$ cat src/rtl/tick_rate_gen_if.sv
// tick_rate_gen_if: raw/debounced switches and rate-tick outputs of the LED front-end.
// Rev 1.0
`default_nettype none

interface tick_rate_gen_if;
  logic [1:0] sw_in;
  logic [1:0] sw_db;
  logic [1:0] sw_rise;
  logic       tick;
  logic       sq;
  logic       rate_sel;

  modport master (output sw_in, input sw_db, input sw_rise, input tick, input sq, input rate_sel);
  modport slave  (input sw_in, output sw_db, output sw_rise, output tick, output sq, output rate_sel);
endinterface

`default_nettype wire

$ cat src/rtl/tick_rate_gen.sv
// tick_rate_gen: switch synchroniser/debouncer plus boundary-safe fast/slow tick and square-wave generator.
// Rev 1.0
`default_nettype none

module tick_rate_gen #(
  parameter int DEB_CYC  = 1000000,
  parameter int FAST_DIV = 25000000,
  parameter int SLOW_DIV = 50000000
) (
  input  logic           clki,
  input  logic           rs,
  tick_rate_gen_if.slave bus
);

  localparam int MAX_DIV = (FAST_DIV > SLOW_DIV) ? FAST_DIV : SLOW_DIV;
  localparam int DW      = $clog2(DEB_CYC);
  localparam int PW      = $clog2(MAX_DIV);

  localparam logic [DW-1:0] DEB_LAST  = DW'(DEB_CYC - 1);
  localparam logic [PW-1:0] FAST_LAST = PW'(FAST_DIV - 1);
  localparam logic [PW-1:0] SLOW_LAST = PW'(SLOW_DIV - 1);

  logic [1:0]         meta;
  logic [1:0]         sync;
  logic [1:0]         db;
  logic [1:0]         db_nxt;
  logic [1:0]         rise;
  logic [1:0][DW-1:0] deb_cnt;
  logic [1:0][DW-1:0] deb_cnt_nxt;

  logic [PW-1:0]      pcnt;
  logic               wrap;
  logic               tick_q;
  logic               sq_q;
  logic               rate_q;

  always_ff @(posedge clki or posedge rs) begin
    if (rs) begin
      meta <= '0;
      sync <= '0;
    end else begin
      meta <= bus.sw_in;
      sync <= meta;
    end
  end

  // A bit flips only after sync has disagreed with it for DEB_CYC consecutive edges.
  always_comb begin
    db_nxt      = db;
    deb_cnt_nxt = '0;
    for (int i = 0; i < 2; i++) begin
      if (sync[i] != db[i]) begin
        if (deb_cnt[i] == DEB_LAST) begin
          db_nxt[i] = ~db[i];
        end else begin
          deb_cnt_nxt[i] = deb_cnt[i] + DW'(1);
        end
      end
    end
  end

  always_ff @(posedge clki or posedge rs) begin
    if (rs) begin
      db      <= '0;
      deb_cnt <= '0;
      rise    <= '0;
    end else begin
      db      <= db_nxt;
      deb_cnt <= deb_cnt_nxt;
      rise    <= db_nxt & ~db;
    end
  end

  assign wrap = (pcnt == (rate_q ? FAST_LAST : SLOW_LAST));

  // Rate is sampled from the registered debounced bit only at the wrap edge.
  always_ff @(posedge clki or posedge rs) begin
    if (rs) begin
      pcnt   <= '0;
      tick_q <= 1'b0;
      sq_q   <= 1'b0;
      rate_q <= 1'b0;
    end else begin
      tick_q <= wrap;
      if (wrap) begin
        pcnt   <= '0;
        sq_q   <= ~sq_q;
        rate_q <= db[1];
      end else begin
        pcnt <= pcnt + PW'(1);
      end
    end
  end

  assign bus.sw_db    = db;
  assign bus.sw_rise  = rise;
  assign bus.tick     = tick_q;
  assign bus.sq       = sq_q;
  assign bus.rate_sel = rate_q;

endmodule

`default_nettype wire

$ cat src/flat_wrapper.sv
// flat-port wrapper written by rule: the top's interface ports become plain ports
module tick_rate_gen_flat 
#(
  parameter int DEB_CYC  = 1000000,
  parameter int FAST_DIV = 25000000,
  parameter int SLOW_DIV = 50000000
)
  (clki, rs, bus_sw_in, bus_sw_db, bus_sw_rise, bus_tick, bus_sq, bus_rate_sel);
  tick_rate_gen_if bus_i ();
  input  logic clki;
  input  logic rs;
  input wire logic [$bits(bus_i.sw_in)-1:0] bus_sw_in;
  output wire logic [$bits(bus_i.sw_db)-1:0] bus_sw_db;
  output wire logic [$bits(bus_i.sw_rise)-1:0] bus_sw_rise;
  output wire logic [$bits(bus_i.tick)-1:0] bus_tick;
  output wire logic [$bits(bus_i.sq)-1:0] bus_sq;
  output wire logic [$bits(bus_i.rate_sel)-1:0] bus_rate_sel;
  assign bus_i.sw_in = bus_sw_in;
  assign bus_sw_db = bus_i.sw_db;
  assign bus_sw_rise = bus_i.sw_rise;
  assign bus_tick = bus_i.tick;
  assign bus_sq = bus_i.sq;
  assign bus_rate_sel = bus_i.rate_sel;
  tick_rate_gen #(.DEB_CYC(DEB_CYC), .FAST_DIV(FAST_DIV), .SLOW_DIV(SLOW_DIV)) u_core (.clki(clki), .rs(rs), .bus(bus_i));
endmodule
$ cat config.mk
export PLATFORM = ihp-sg13g2
export DESIGN_NAME = tick_rate_gen_flat
export DESIGN_NICKNAME = d
export VERILOG_FILES = /design/src/rtl/tick_rate_gen_if.sv /design/src/rtl/tick_rate_gen.sv /design/src/flat_wrapper.sv
export SDC_FILE = /design/constraint.sdc
export NUM_CORES = 1
export LEC_CHECK = 0
export BUFFER_PORTS_ARGS = -buffer_cell sg13g2_buf_1
export CORE_ASPECT_RATIO = 1.4
export CORE_MARGIN = 25
export CORE_UTILIZATION = 25
export CTS_CLUSTER_SIZE = 5
export DETAILED_ROUTE_END_ITERATION = 8
export HOLD_SLACK_MARGIN = 0.06
export SLEW_MARGIN = 30
export SYNTH_ARGS = -nofsm -noshare
export SYNTH_HDL_FRONTEND = slang
export SYNTH_SLANG_ARGS = --single-unit
export TNS_END_PERCENT = 5
$ cat constraint.sdc
create_clock -name clki -period 1.75 [get_ports clki]
set_input_delay 0.175 -clock clki [delete_from_list [all_inputs] [get_ports clki]]
set_output_delay 0.175 -clock clki [all_outputs]
set_load 0.02 [all_outputs]
# Word-level counts from Yosys, hierarchy flattened

Index checks and enable logic that the tools add are counted.

Add/sub/neg operators: 3
Multiply operators: 0
Divide/modulo/power cells: 0
Magnitude comparators: 0
Equal/unequal tests: 5
Shift operators: 0
Muxes and demuxes: 10
Bitwise operators: 5
Reductions and logical operators: 0

Operators with widths:

| cell                    | count |
|---|---|
| $mux W20                | 4 |
| $mux W26                | 2 |
| $add A20 B1 Y20 const B | 2 |
| $eq A20 B20 Y1 const B  | 2 |
| $add A26 B1 Y26 const B | 1 |
| $eq A26 B26 Y1          | 1 |
| $mux W1                 | 4 |
| $not A1 Y1              | 3 |
| $and A2 B2 Y2           | 1 |
| $ne A1 B1 Y1            | 2 |
| $not A2 Y2              | 1 |

Bits in registers: 77
Bits in latches: 0
Memory bits (writable): 0
Memory bits (read-only): 0
Output and inout bits: 7
Logic and storage cells: 33
Memories kept: 0

# Longest topological paths before layout

Gate-level depths: netlist of run 1.

Word-level depth: 4
Gate-level depth with buffers: 7
Mapped depth without buffers: 5

# Worst setup path after synthesis of run 1

Ideal clock, no wire load.

Kind: flip-flop to flip-flop
Start point: register u_core.rate_q (netlist: u_core.bus.rate_sel)
End point: register u_core.rate_q (netlist: u_core.bus.rate_sel)
Arrival time: 1.020 ns
Slack: 0.608 ns
Stages on the path, launching flop included: 7
Path buffers: 1
Cell sequence: dfrbpq_1 -> or2_1 -> or4_1 -> a22oi_1 -> and4_1 -> buf_8 -> mux2_1

Word-level cells in the longest chain between the ends: 2

RTL lines:

| element                | RTL line            | source |
|---|---|---|
| from (decl)            | tick_rate_gen.sv:35 | `logic rate_q;` |
| from (signal assigned) | tick_rate_gen.sv:88 | `rate_q <= db[1];` |
| $mux W26               | tick_rate_gen.sv:74 | `assign wrap = (pcnt == (rate_q ? FAST_LAST : SLOW_LAST));` |
| $eq A26 B26 Y1         | tick_rate_gen.sv:74 |  |

Every way passes these cells.
A chain may end at the register's enable or synchronous reset.

# Final worst setup path of run 1

Start point: register u_core.pcnt[0]
End point: register u_core.pcnt[11]

Word-level cells in the longest chain between the ends: 2

RTL lines:

| element                                                  | RTL line                                 | source |
|---|---|---|
| from (decl)                                              | tick_rate_gen.sv:31                      | `logic [PW-1:0] pcnt;` |
| from (signal assigned)                                   | tick_rate_gen.sv:90                      | `pcnt <= pcnt + PW'(1);` |
| $add A26 B1 Y26 / $eq A26 B26 Y1 (equally long branches) | tick_rate_gen.sv:90, tick_rate_gen.sv:74 |  |
| $mux W26 (*)                                             | tick_rate_gen.sv:85                      | `if (wrap) begin` |

Every way passes the cells marked *; elsewhere a longest branch is shown, timed or not.

==> impl_metrics.yaml, run 1 <==
detailed_routing:
  routed_wirelength_microns: 9660
  dr.pass1.iters: 4
  via_count: 2569
  ant_nets: 0
  route.detailed.drc: 0
  initialDrtViolationCount: 129
  viasPerCell: 6.471
  post_drt_wl_per_cell_microns: 24.33
synthesis:
  synth_comb_area_leader: "simple AND/OR/NAND/NOR gates"
  synth-simple-area-share: 0.2553
  synthesis.instances: 355
  seq_area_frac_synth: 0.5677
  synth_cell_types: 28
  synth-xor-area-share: 0.1398
  syn_nets: 359
  synth_compound_area_frac: 0.008187
  synth_area_sq_um: 6644
  syn_avg_cell_area_sq_um: 18.72
  synth_mux_area_frac: 0.002731
  ys_ff_latch: 77
  yosysWarnings: 1
global_routing:
  grt_pass1_vias: 2578
  antenna_found_initial: 0
  grt_overflow: 0
  grt_pass1_wl_microns: 16010
  grt_max_degree: 17
  grt_usage: 0.03051
power_and_ir_drop:
  p_per_area_nw_per_um2: 581.0
  p_leak_nw: 1187
  vdd_drop_max_v: 0.01344
clock_tree:
  cts.sinks: 77
  cts_htree_levels: 4
  cts_resized: 0
  cts_buffer_depth: 2
  clkLatencyLatePin_ns: 0.29
  ctsRootBufferMaster: "buf_8"
  cts_tree: "done"
  clk_pin_slew_worst_paths_ns: 0.03
  cts_buffers: 17
timing:
  rsz0062_at_grt: "false"
  tightest_slew_ns: 0.3196
  finClkSkew_ns: 0.003708
  drv_fanout: 1
  setup_viol: 0
  period_needed_ns: 1.358
  finalSetupTns_ns: 0
  max_freq_ghz: 0.7362
  period_share: 0.7762
  relSlewSlack: 0.8725
  final_hold_viol_count: 0
  drv_slew: 0
cells_and_area:
  area_growth_pct: 13.65
  final_cells: 397
  nFillCells: 1702
  final_layout_size_suffix_gt1_frac: 0.05290
  n_antenna_cell: 0
  post-route-util: 0.2910
  final_nets: 400
hold_path:
  holdCritPathClass: "flop to flop"
worst_setup_path:
  reg2reg_from: "u_core.pcnt[0]"
  reg2reg_to: "u_core.pcnt[11]"
  reg2reg_depth: 5
  endpoint: "u_core.pcnt[11]"
  startpoint_type: "flop"
  worstSetupStartpoint: "u_core.pcnt[0]"
  crit_required_ns: 1.92
  path_max_fanout: 7
  path_cells: "nand4_1 -> nor2_1 -> and4_1 -> buf_1 -> nor2_1"
  slowest_delay_ns: 0.30
  slowest_stage: "and4_1"
  worst_setup_path_end_kind: "flop"
  r2r_setup_slack_ns: 0.39
  arrival_ns: 1.53
  crit_type: "flop to flop"
  path_common_cell: "nor2_1"
floorplanning:
  die_h_microns: 242.9
  die_w_microns: 187.8
  core_sq_um: 25950
  start_util: 0.2561
  rows: 50
  die_area_sq_um: 45610
  num_io_pins: 11
  tap_cells: 0
flow_run:
  cap_violations: 0
run_status:
  failed_checks: "fanout limit"
  status: "finished, violations left"
placed_design:
  dpl.cell_count: 375
  dp_hpwl_microns: 7312
  port_buffers: 10
  gp_congestion: 0.4476
[state kept, by name, indices dropped and copies added, names as in the netlist]
signal / flops
u_core.bus.tick: 1
u_core.deb_cnt: 40
u_core.bus.sq: 1
u_core.sync: 2
u_core.bus.sw_rise: 2
u_core.bus.rate_sel: 1
u_core.pcnt: 26
u_core.bus.sw_db: 2
u_core.meta: 2
[synth_stat cells]
master / count / area, sq um
inv_1: 16 / 87.09
buf_2: 2 / 18.14
nor4_2: 2 / 43.55
nand3b_1: 1 / 12.70
and3_2: 1 / 12.70
nand2_1: 22 / 159.7
nand2b_1: 5 / 45.36
and4_1: 8 / 116.1
buf_1: 3 / 21.77
nor4_1: 9 / 97.98
dfrbpq_1: 77 / 3772
nand2b_2: 1 / 14.52
a22oi_1: 1 / 10.85
or4_1: 3 / 43.55
a21o_1: 2 / 25.40
and3_1: 7 / 88.91
o21ai_1: 2 / 18.14
and2_1: 9 / 81.65
nand3_1: 17 / 154.2
nand4_1: 19 / 206.8
nor3_1: 11 / 99.79
nor2_1: 66 / 479.0
or2_1: 3 / 27.22
buf_8: 2 / 47.17
xor2_1: 26 / 377.4
or3_1: 1 / 12.70
xnor2_1: 38 / 551.6
mux2_1: 1 / 18.14
[cells by family (layout without fill, tap and decap cells)]
| group | Yosys count | count (layout) |
|---|---|---|
| AO/OA/AOI/OAI | 5 | 5 |
| buffers and inverters | 23 | 65 |
| XOR/XNOR | 64 | 64 |
| flip-flops | 77 | 77 |
| multiplexers | 1 | 1 |
| AND/OR/NAND/NOR | 185 | 185 |
[worst min path at each step]
stage,to,slack (ns),cells after the start,from
3_5_place_dp,u_core.sync[1],0.19,0,u_core.meta[1]
6_report,u_core.sync[1],0.19,0,u_core.meta[1]
3_3_place_gp,u_core.sync[1],0.19,0,u_core.meta[1]
5_1_grt,u_core.sync[1],0.20,0,u_core.meta[1]
2_1_floorplan,u_core.sync[0],0.18,0,u_core.meta[0]
4_1_cts,u_core.sync[1],0.20,0,u_core.meta[1]
[what timing repair did]
action / 4_1_cts / 5_1_grt
endpoints found under the hold margin: 2 / 0
setup buffers: 0 / 0
hold buffers: 2 / 0
[worst max-delay path, delay by kind of cell, from the launching register on]
| family | cells | cell delay (ns) |
|---|---|---|
| and+or+nand+nor | 4 | 0.80 |
| DFF | 1 | 0.24 |
| buffers and inverters | 1 | 0.19 |
[through the flow]
step	area (sq um)	hold WS (ns)	setup slack [ns]	power [W]
4_1_cts	7552	0.1959	0.3841	0.004424
3_3_place_gp	6753	0.1868	0.4596	0.002467
5_1_grt	7552	0.1969	0.2609	0.004503
3_5_place_dp	6753	0.1883	0.3868	0.002470
2_1_floorplan	6644	0.1836	0.02927	0.002453
6_report	7552	0.1940	0.3916	0.004387
[report_power, final]
group | internal [W] | switching (W)
clock | 0.00137 | 0.000565
combinational | 0.0000163 | 0.0000371
sequential | 0.00239 | 0.00000997
[layout make-up]
| class | count | area [sq um] | share of cell area |
|---|---|---|---|
| Sequential cell | 77 | 3772 | 0.4995 |
| Multi-Input combinational cell | 255 | 2698 | 0.3573 |
| Clock buffer | 17 | 749.3 | 0.09923 |
| Timing Repair Buffer | 29 | 228.6 | 0.03027 |
| Inverter | 16 | 87.09 | 0.01153 |
| Clock inverter | 3 | 16.33 | 0.002162 |
[routing by layer]
metal   routed length (microns)  share of wire  track usage
Metal2                     5693           0.59      0.08596
Metal3                     3582           0.37      0.04152
Metal4                      362          0.037            0
Metal5                       21         0.0022            0
[layout by cell type (no fill, tap or decap), types with 7 or more instances in the layout]
master	netlist	final
and2_1	9	9
and3_1	7	7
and4_1	8	8
buf_1	3	27
buf_16	0	16
dfrbpq_1	77	77
inv_1	16	19
nand2_1	22	22
nand3_1	17	17
nand4_1	19	19
nor2_1	66	66
nor3_1	11	11
nor4_1	9	9
xnor2_1	38	38
xor2_1	26	26
Note: power is estimated with default switching activity, not from simulation.
==> run 2: changes to the inputs <==
--- a/config.mk
+++ b/config.mk
@@ -5,6 +5,7 @@
 export SDC_FILE = /design/constraint.sdc
 export NUM_CORES = 1
 export LEC_CHECK = 0
+export ABC_AREA = 1
 export BUFFER_PORTS_ARGS = -buffer_cell sg13g2_buf_1
 export CORE_ASPECT_RATIO = 1.4
 export CORE_MARGIN = 25
==> constraint.sdc (replaced) <==
create_clock -name clki -period 1.1 [get_ports clki]
set_input_delay 0.11 -clock clki [delete_from_list [all_inputs] [get_ports clki]]
set_output_delay 0.11 -clock clki [all_outputs]
set_load 0.02 [all_outputs]
==> run 2 against run 1 <==
Against the previous run:
- the run ends with fanout limit, setup timing unresolved
- clock power is 59% higher
- clock-buffer cell count stayed put
- fmax is 18% lower
- global-route usage increased by 0.52 points
- via count increased by 20%
- register-to-register slack worse by 0.96 ns
- final area up 15%
- die area decreased by 5.4%
- synthesized cell count grew 3.7%
- sequential share of layout area decreased by 6.6 points
- non-clock buffer count rose by 162
- area after synthesis fell by 7.1%
- critical path type unchanged
- critical endpoint is now u_core.deb_cnt[19]
- largest cell class unchanged
- largest power group unchanged
==> impl_metrics.yaml, run 2 <==
cells_and_area:
  nFillCells: 1507
  mostFrequentLayoutCells: "156 x buf_1, 70 x dfrbpq_1, 67 x nor2_1, 45 x inv_1, 36 x nor3_1"
  largest_register_ffs: 40
  multi_input_area_sq_um: 2371
  regArea_sq_um: 3785
  layout_commonest_cell: "buf_1"
  final_layout_size_suffix_gt1_frac: 0.2361
  post-route-util: 0.3642
  regMostFlops: "u_core.deb_cnt"
  largestRegisters: "u_core.deb_cnt x40, u_core.pcnt x26"
  area_growth_pct: 41.30
  n_antenna_cell: 0
  final_nets: 579
run_status:
  failed_checks: "fanout limit, setup timing"
  status: "finished, violations left"
global_routing:
  grt_overflow: 0
  grt_usage: 0.03573
  grt_pass1_vias: 3071
  antenna_found_initial: 0
  grt_pass1_wl_microns: 17920
  grt_max_degree: 17
timing:
  drv_fanout: 1
  fin_ws_ns: -0.5641
  final_hold_viol_count: 0
  period_needed_ns: 1.664
  setup_viol: 43
  drv_slew: 0
  max_freq_ghz: 0.6009
  rsz0062_at_grt: "true"
  finalSetupTns_ns: -15.08
  tightest_slew_ns: 0.2584
  period_share: 1.513
  relSlewSlack: 0.8969
  finClkSkew_ns: 0.007685
worst_setup_path:
  r2r_setup_slack_ns: -0.56
  crit_type: "flop to flop"
  worst_setup_path_end_kind: "flop"
  startpoint_type: "flop"
  reg2reg_depth: 18
  reg2reg_to: "u_core.deb_cnt[19]"
  path_max_fanout: 3
  reg2reg_from: "u_core.deb_cnt[1]"
  arrival_ns: 1.84
  crit_required_ns: 1.28
placed_design:
  gp_congestion: 0.4624
  pre_cts_ws_ns: -0.5498
  dp_hpwl_microns: 7517
  port_buffers: 10
floorplanning:
  die_h_microns: 235.9
  start_util: 0.2577
  die_area_sq_um: 43130
  tap_cells: 0
  rows: 48
  die_w_microns: 182.8
  num_io_pins: 11
  core_sq_um: 23950
clock_tree:
  cts_tree: "done"
  clkLatencyLatePin_ns: 0.30
  cts.sinks: 77
  cts_buffers: 17
  ctsRootBufferMaster: "buf_8"
  clk_pin_slew_worst_paths_ns: 0.03
  cts_buffer_depth: 2
  cts_htree_levels: 4
synthesis:
  syn_avg_cell_area_sq_um: 16.77
  seq_area_frac_synth: 0.6111
  syn_nets: 372
  synth-main-ff-cell: "dfrbpq_1"
  ys_ff_latch: 77
  yosys-top-cells-area: "dfrbpq_1 61%, nor2_1 8.7%, nor3_1 7.9%, inv_1 4.6%, nand2_1 4.6%"
  ys_top_cells_by_count: "77 x dfrbpq_1, 74 x nor2_1, 54 x nor3_1, 52 x inv_1, 39 x nand2_1"
  synthesis.instances: 368
  yosysWarnings: 1
  yosys.area.top_type: "dfrbpq_1"
  post-synth-top-count-cell: "dfrbpq_1"
  synth_cell_types: 21
  synth_area_sq_um: 6173
  yosys.area.top_type_share: 0.6111
power_and_ir_drop:
  finalPower_w: 0.007000
  p_per_area_nw_per_um2: 802.6
  vdd_drop_max_v: 0.005300
  p_leak_nw: 1004
detailed_routing:
  via_count: 3091
  ant_nets: 0
  post_drt_wl_per_cell_microns: 19.44
  initialDrtViolationCount: 150
  dr.pass1.iters: 4
  route.detailed.drc: 0
  routed_wirelength_microns: 11200
  viasPerCell: 5.366
hold_path:
  holdCritPathClass: "input port to asynchronous set/reset pin"
flow_run:
  cap_violations: 0
[run 2: changes by cell type in the layout (fill, tap and decap cells not counted), sizes merged, moves of 19 or more]
cell	previous run	this run
buf	44	206
nor3	11	59
inv	19	55
xnor2	38	7
xor2	26	5
nand2	22	41
[run 2: kinds of logic (layout without fill, tap and decap cells)]
group	count (synthesis)	count (layout)	synth area share
simple gates	216	216	0.2995
flops	77	77	0.6111
buf+inv	55	263	0.04938
xor+xnor	12	12	0.02822
compound gates	8	8	0.01176
[run 2: what timing repair did]
item / in CTS / in global routing
gates resized for setup: 34 / 49
endpoints found under the setup margin: 45 / 52
endpoints found under the hold margin: 2 / 0
setup buffers: 45 / 6
pin swaps: 20 / 7
hold buffers: 2 / 0
[run 2: per-stage QoR]
stage,instances,instance area [sq um],hold WS (ns)
6_report,576,8722,0.1294
5_1_grt,576,8722,0.1365
4_1_cts,570,8484,0.1410
3_5_place_dp,503,7236,0.1865
3_3_place_gp,503,7236,0.1851
2_1_floorplan,368,6231,0.1422
[run 2: area by class of cell]
cell class / count / area share
flip-flops and latches: 77 / 0.4340
inverters: 52 / 0.03453
repair buffers: 191 / 0.1718
clock buffers: 17 / 0.08592
clock inverters: 3 / 0.001872
multi-input cells: 236 / 0.2719
[run 2: where the power goes]
group	internal (W)	switching (W)
Clock	0.00218	0.000904
Sequential	0.00380	0.00000681
Combinational	0.0000383	0.0000701
[run 2: critical path, stage by stage (launching register included)]
cell and delay, ns:
dfrbpq_2 0.19, nand2_2 0.06, nor2b_2 0.06, nand2_2 0.06
nor2b_2 0.07, nand2_2 0.07, nor2_2 0.07, nand2_2 0.06
nor2_2 0.07, nand3_1 0.10, nor2b_1 0.11, nand2_2 0.08
nor2b_2 0.07, nand3_1 0.09, buf_2 0.11, nor3_2 0.12
nand3_1 0.10, nand2_1 0.04, nor2_1 0.03
[run 2: worst max-delay path by stage]
| stage | cells after the start | slack [ns] | from | endpoint |
|---|---|---|---|---|
| 5_1_grt | 18 | -0.73 | u_core.deb_cnt[0] | u_core.deb_cnt[19] |
| 3_5_place_dp | 17 | -0.55 | u_core.deb_cnt[21] | u_core.deb_cnt[38] |
| 2_1_floorplan | 12 | -0.67 | u_core.pcnt[0] | u_core.pcnt[25] |
| 3_3_place_gp | 17 | -0.49 | u_core.deb_cnt[1] | u_core.deb_cnt[19] |
| 6_report | 18 | -0.56 | u_core.deb_cnt[1] | u_core.deb_cnt[19] |
| 4_1_cts | 12 | -0.52 | u_core.pcnt[0] | u_core.pcnt[25] |
[run 2: layer usage]
layer | wire (microns) | global-route usage | up-vias
Metal5 | 33 | 0 | -
Metal4 | 365 | 0.0006281 | 3
Metal3 | 3866 | 0.04867 | 78
Metal2 | 6934 | 0.09987 | 1342
Metal1 | - | - | 1668
==> run 3: changes to the inputs <==
==> constraint.sdc (replaced) <==
create_clock -name clki -period 1.1 [get_ports clki]
set_input_delay 0.055 -clock clki [delete_from_list [all_inputs] [get_ports clki]]
set_output_delay 0.055 -clock clki [all_outputs]
set_load 0.02 [all_outputs]
==> run 3 against run 2 <==
Against the previous run:
- the run still ends with fanout limit, setup timing unresolved
- combinational power fell by 9%
- sequential share of layout area grew 0.59 points
- critical path depth unchanged
- clock power barely moved
- global-route usage decreased by 0.16 points
- final cell count shrank 3.8%
- total power down 0.14%
- flip-flop and latch count unchanged
- critical path type unchanged
- largest cell class unchanged
- largest power group unchanged
==> impl_metrics.yaml, run 3 (synthesized netlist as in run 2, its figures left out) <==
run_status:
  status: "finished, violations left"
  failed_checks: "fanout limit, setup timing"
clock_tree:
  ctsRootBufferMaster: "buf_8"
  cts.sinks: 77
  cts_buffers: 17
  clk_pin_slew_worst_paths_ns: 0.03
  cts_tree: "done"
  cts_buffer_depth: 2
  cts_htree_levels: 4
  clkLatencyLatePin_ns: 0.29
cells_and_area:
  area_growth_pct: 39.39
  layout_commonest_cell: "buf_1"
  mostFrequentLayoutCells: "133 x buf_1, 70 x dfrbpq_1, 65 x nor2_1, 43 x inv_1, 40 x nor3_1"
  final_cells: 554
  largest_register_ffs: 40
  final_cell_area_sq_um: 8604
  regMostFlops: "u_core.deb_cnt"
  final_layout_size_suffix_gt1_frac: 0.2419
  n_antenna_cell: 0
  final_nets: 557
  largestRegisters: "u_core.deb_cnt x40, u_core.pcnt x26"
  post-route-util: 0.3592
timing:
  drv_fanout: 1
  setup_viol: 40
  max_freq_ghz: 0.5868
  finClkSkew_ns: 0.002851
  relSlewSlack: 0.9025
  finalSetupTns_ns: -13.67
  drv_slew: 0
  rsz0062_at_grt: "true"
  fin_ws_ns: -0.6042
  period_share: 1.549
  period_needed_ns: 1.704
  tightest_slew_ns: 0.2446
  final_hold_viol_count: 0
worst_setup_path:
  path_common_cell: "nand2_2"
  worst_setup_path_end_kind: "flop"
  slowest_stage: "dfrbpq_2"
  slowest_delay_ns: 0.19
  reg2reg_from: "u_core.deb_cnt[21]"
  reg2reg_depth: 18
  crit_required_ns: 1.26
  crit_family: "simple AND/OR/NAND/NOR gates"
  path_max_fanout: 4
  path_buf_inv: 1
  r2r_setup_slack_ns: -0.60
  path_cells: "nand2_2 -> nor2b_2 -> nand2_2 -> nor2b_2 -> nand2_2 -> nor2b_2 -> buf_1 -> nand2_2 -> nor2b_2 -> nand2_2 -> nor4_2 -> nand2_2 -> nor2b_2 -> nand2_2 -> nor2b_2 -> nand2_2 -> xor2_1 -> nor2_2"
  startpoint_type: "flop"
  crit_type: "flop to flop"
  arrival_ns: 1.87
  reg2reg_to: "u_core.deb_cnt[39]"
floorplanning:
  start_util: 0.2577
  die_area_sq_um: 43130
  core_sq_um: 23950
  die_h_microns: 235.9
  num_io_pins: 11
  die_w_microns: 182.8
  rows: 48
  tap_cells: 0
power_and_ir_drop:
  p_per_area_nw_per_um2: 812.4
  vdd_drop_max_v: 0.009833
  p_leak_nw: 1014
global_routing:
  grt_overflow: 0
  grt_max_degree: 17
  grt_pass1_vias: 2976
  antenna_found_initial: 0
  grt_pass1_wl_microns: 17140
  grt_usage: 0.03418
detailed_routing:
  wl_metal2_microns: 6535
  post_drt_wl_per_cell_microns: 18.76
  dr.pass1.iters: 4
  via_count: 2897
  ant_nets: 0
  initialDrtViolationCount: 149
  wl_metal3_microns: 3750
  route.detailed.drc: 0
  routed-wl-metal4_microns: 107
  routed_wirelength_microns: 10390
  viasPerCell: 5.229
placed_design:
  port_buffers: 10
  dp_hpwl_microns: 7182
  dpl.cell_count: 501
  place_area_sq_um: 7221
  gp_congestion: 0.4643
hold_path:
  holdCritPathClass: "input port to asynchronous set/reset pin"
flow_run:
  cap_violations: 0
[run 3: power by group]
part           switching [W]  internal, W
Clock               0.000903      0.00218
Sequential        0.00000687      0.00380
Combinational      0.0000655    0.0000337
Total               0.000975      0.00601
[run 3: metrics by stage]
stage / hold WS, ns / total power (W) / worst slack (ns)
floorplan: 0.08723 / 0.003891 / -0.6692
global placement: 0.1395 / 0.003924 / -0.4954
detailed placement: 0.1402 / 0.003927 / -0.5684
CTS: 0.09247 / 0.007035 / -0.5455
global route: 0.09474 / 0.007162 / -0.7344
finish: 0.08326 / 0.006990 / -0.6042
[run 3: final cells by class]
cell class	count	area, sq um
Sequential cell	77	3785
Clock inverter	3	16.33
Fill cell	1506	15350
Clock buffer	17	749.3
Timing Repair Buffer	169	1395
Multi-Input combinational cell	236	2346
Inverter	52	312.1
[run 3: worst max-delay path by stage]
| stage | from | to | cells past startpoint |
|---|---|---|---|
| 2_1_floorplan | u_core.pcnt[0] | u_core.pcnt[25] | 12 |
| 3_3_place_gp | u_core.deb_cnt[1] | u_core.deb_cnt[19] | 17 |
| 3_5_place_dp | u_core.deb_cnt[21] | u_core.deb_cnt[39] | 17 |
| 4_1_cts | u_core.pcnt[0] | u_core.pcnt[25] | 12 |
| 5_1_grt | u_core.deb_cnt[21] | u_core.deb_cnt[39] | 18 |
| 6_report | u_core.deb_cnt[21] | u_core.deb_cnt[39] | 18 |
[run 3: per-layer routing]
layer   GRT usage  share of wire  up-vias
Metal5          0              0        -
Metal4  0.0001047          0.010        0
Metal3    0.04731           0.36       28
Metal2    0.09506           0.63     1257
Metal1          -              -     1612
[run 3: repair_timing]
item                                    4_1_cts  5_1_grt
gates resized for setup                      29       61
hold buffers                                  2        0
endpoints found under the hold margin         2        0
setup buffers                                39        7
pin swaps                                    22       16
endpoints found under the setup margin       44       52
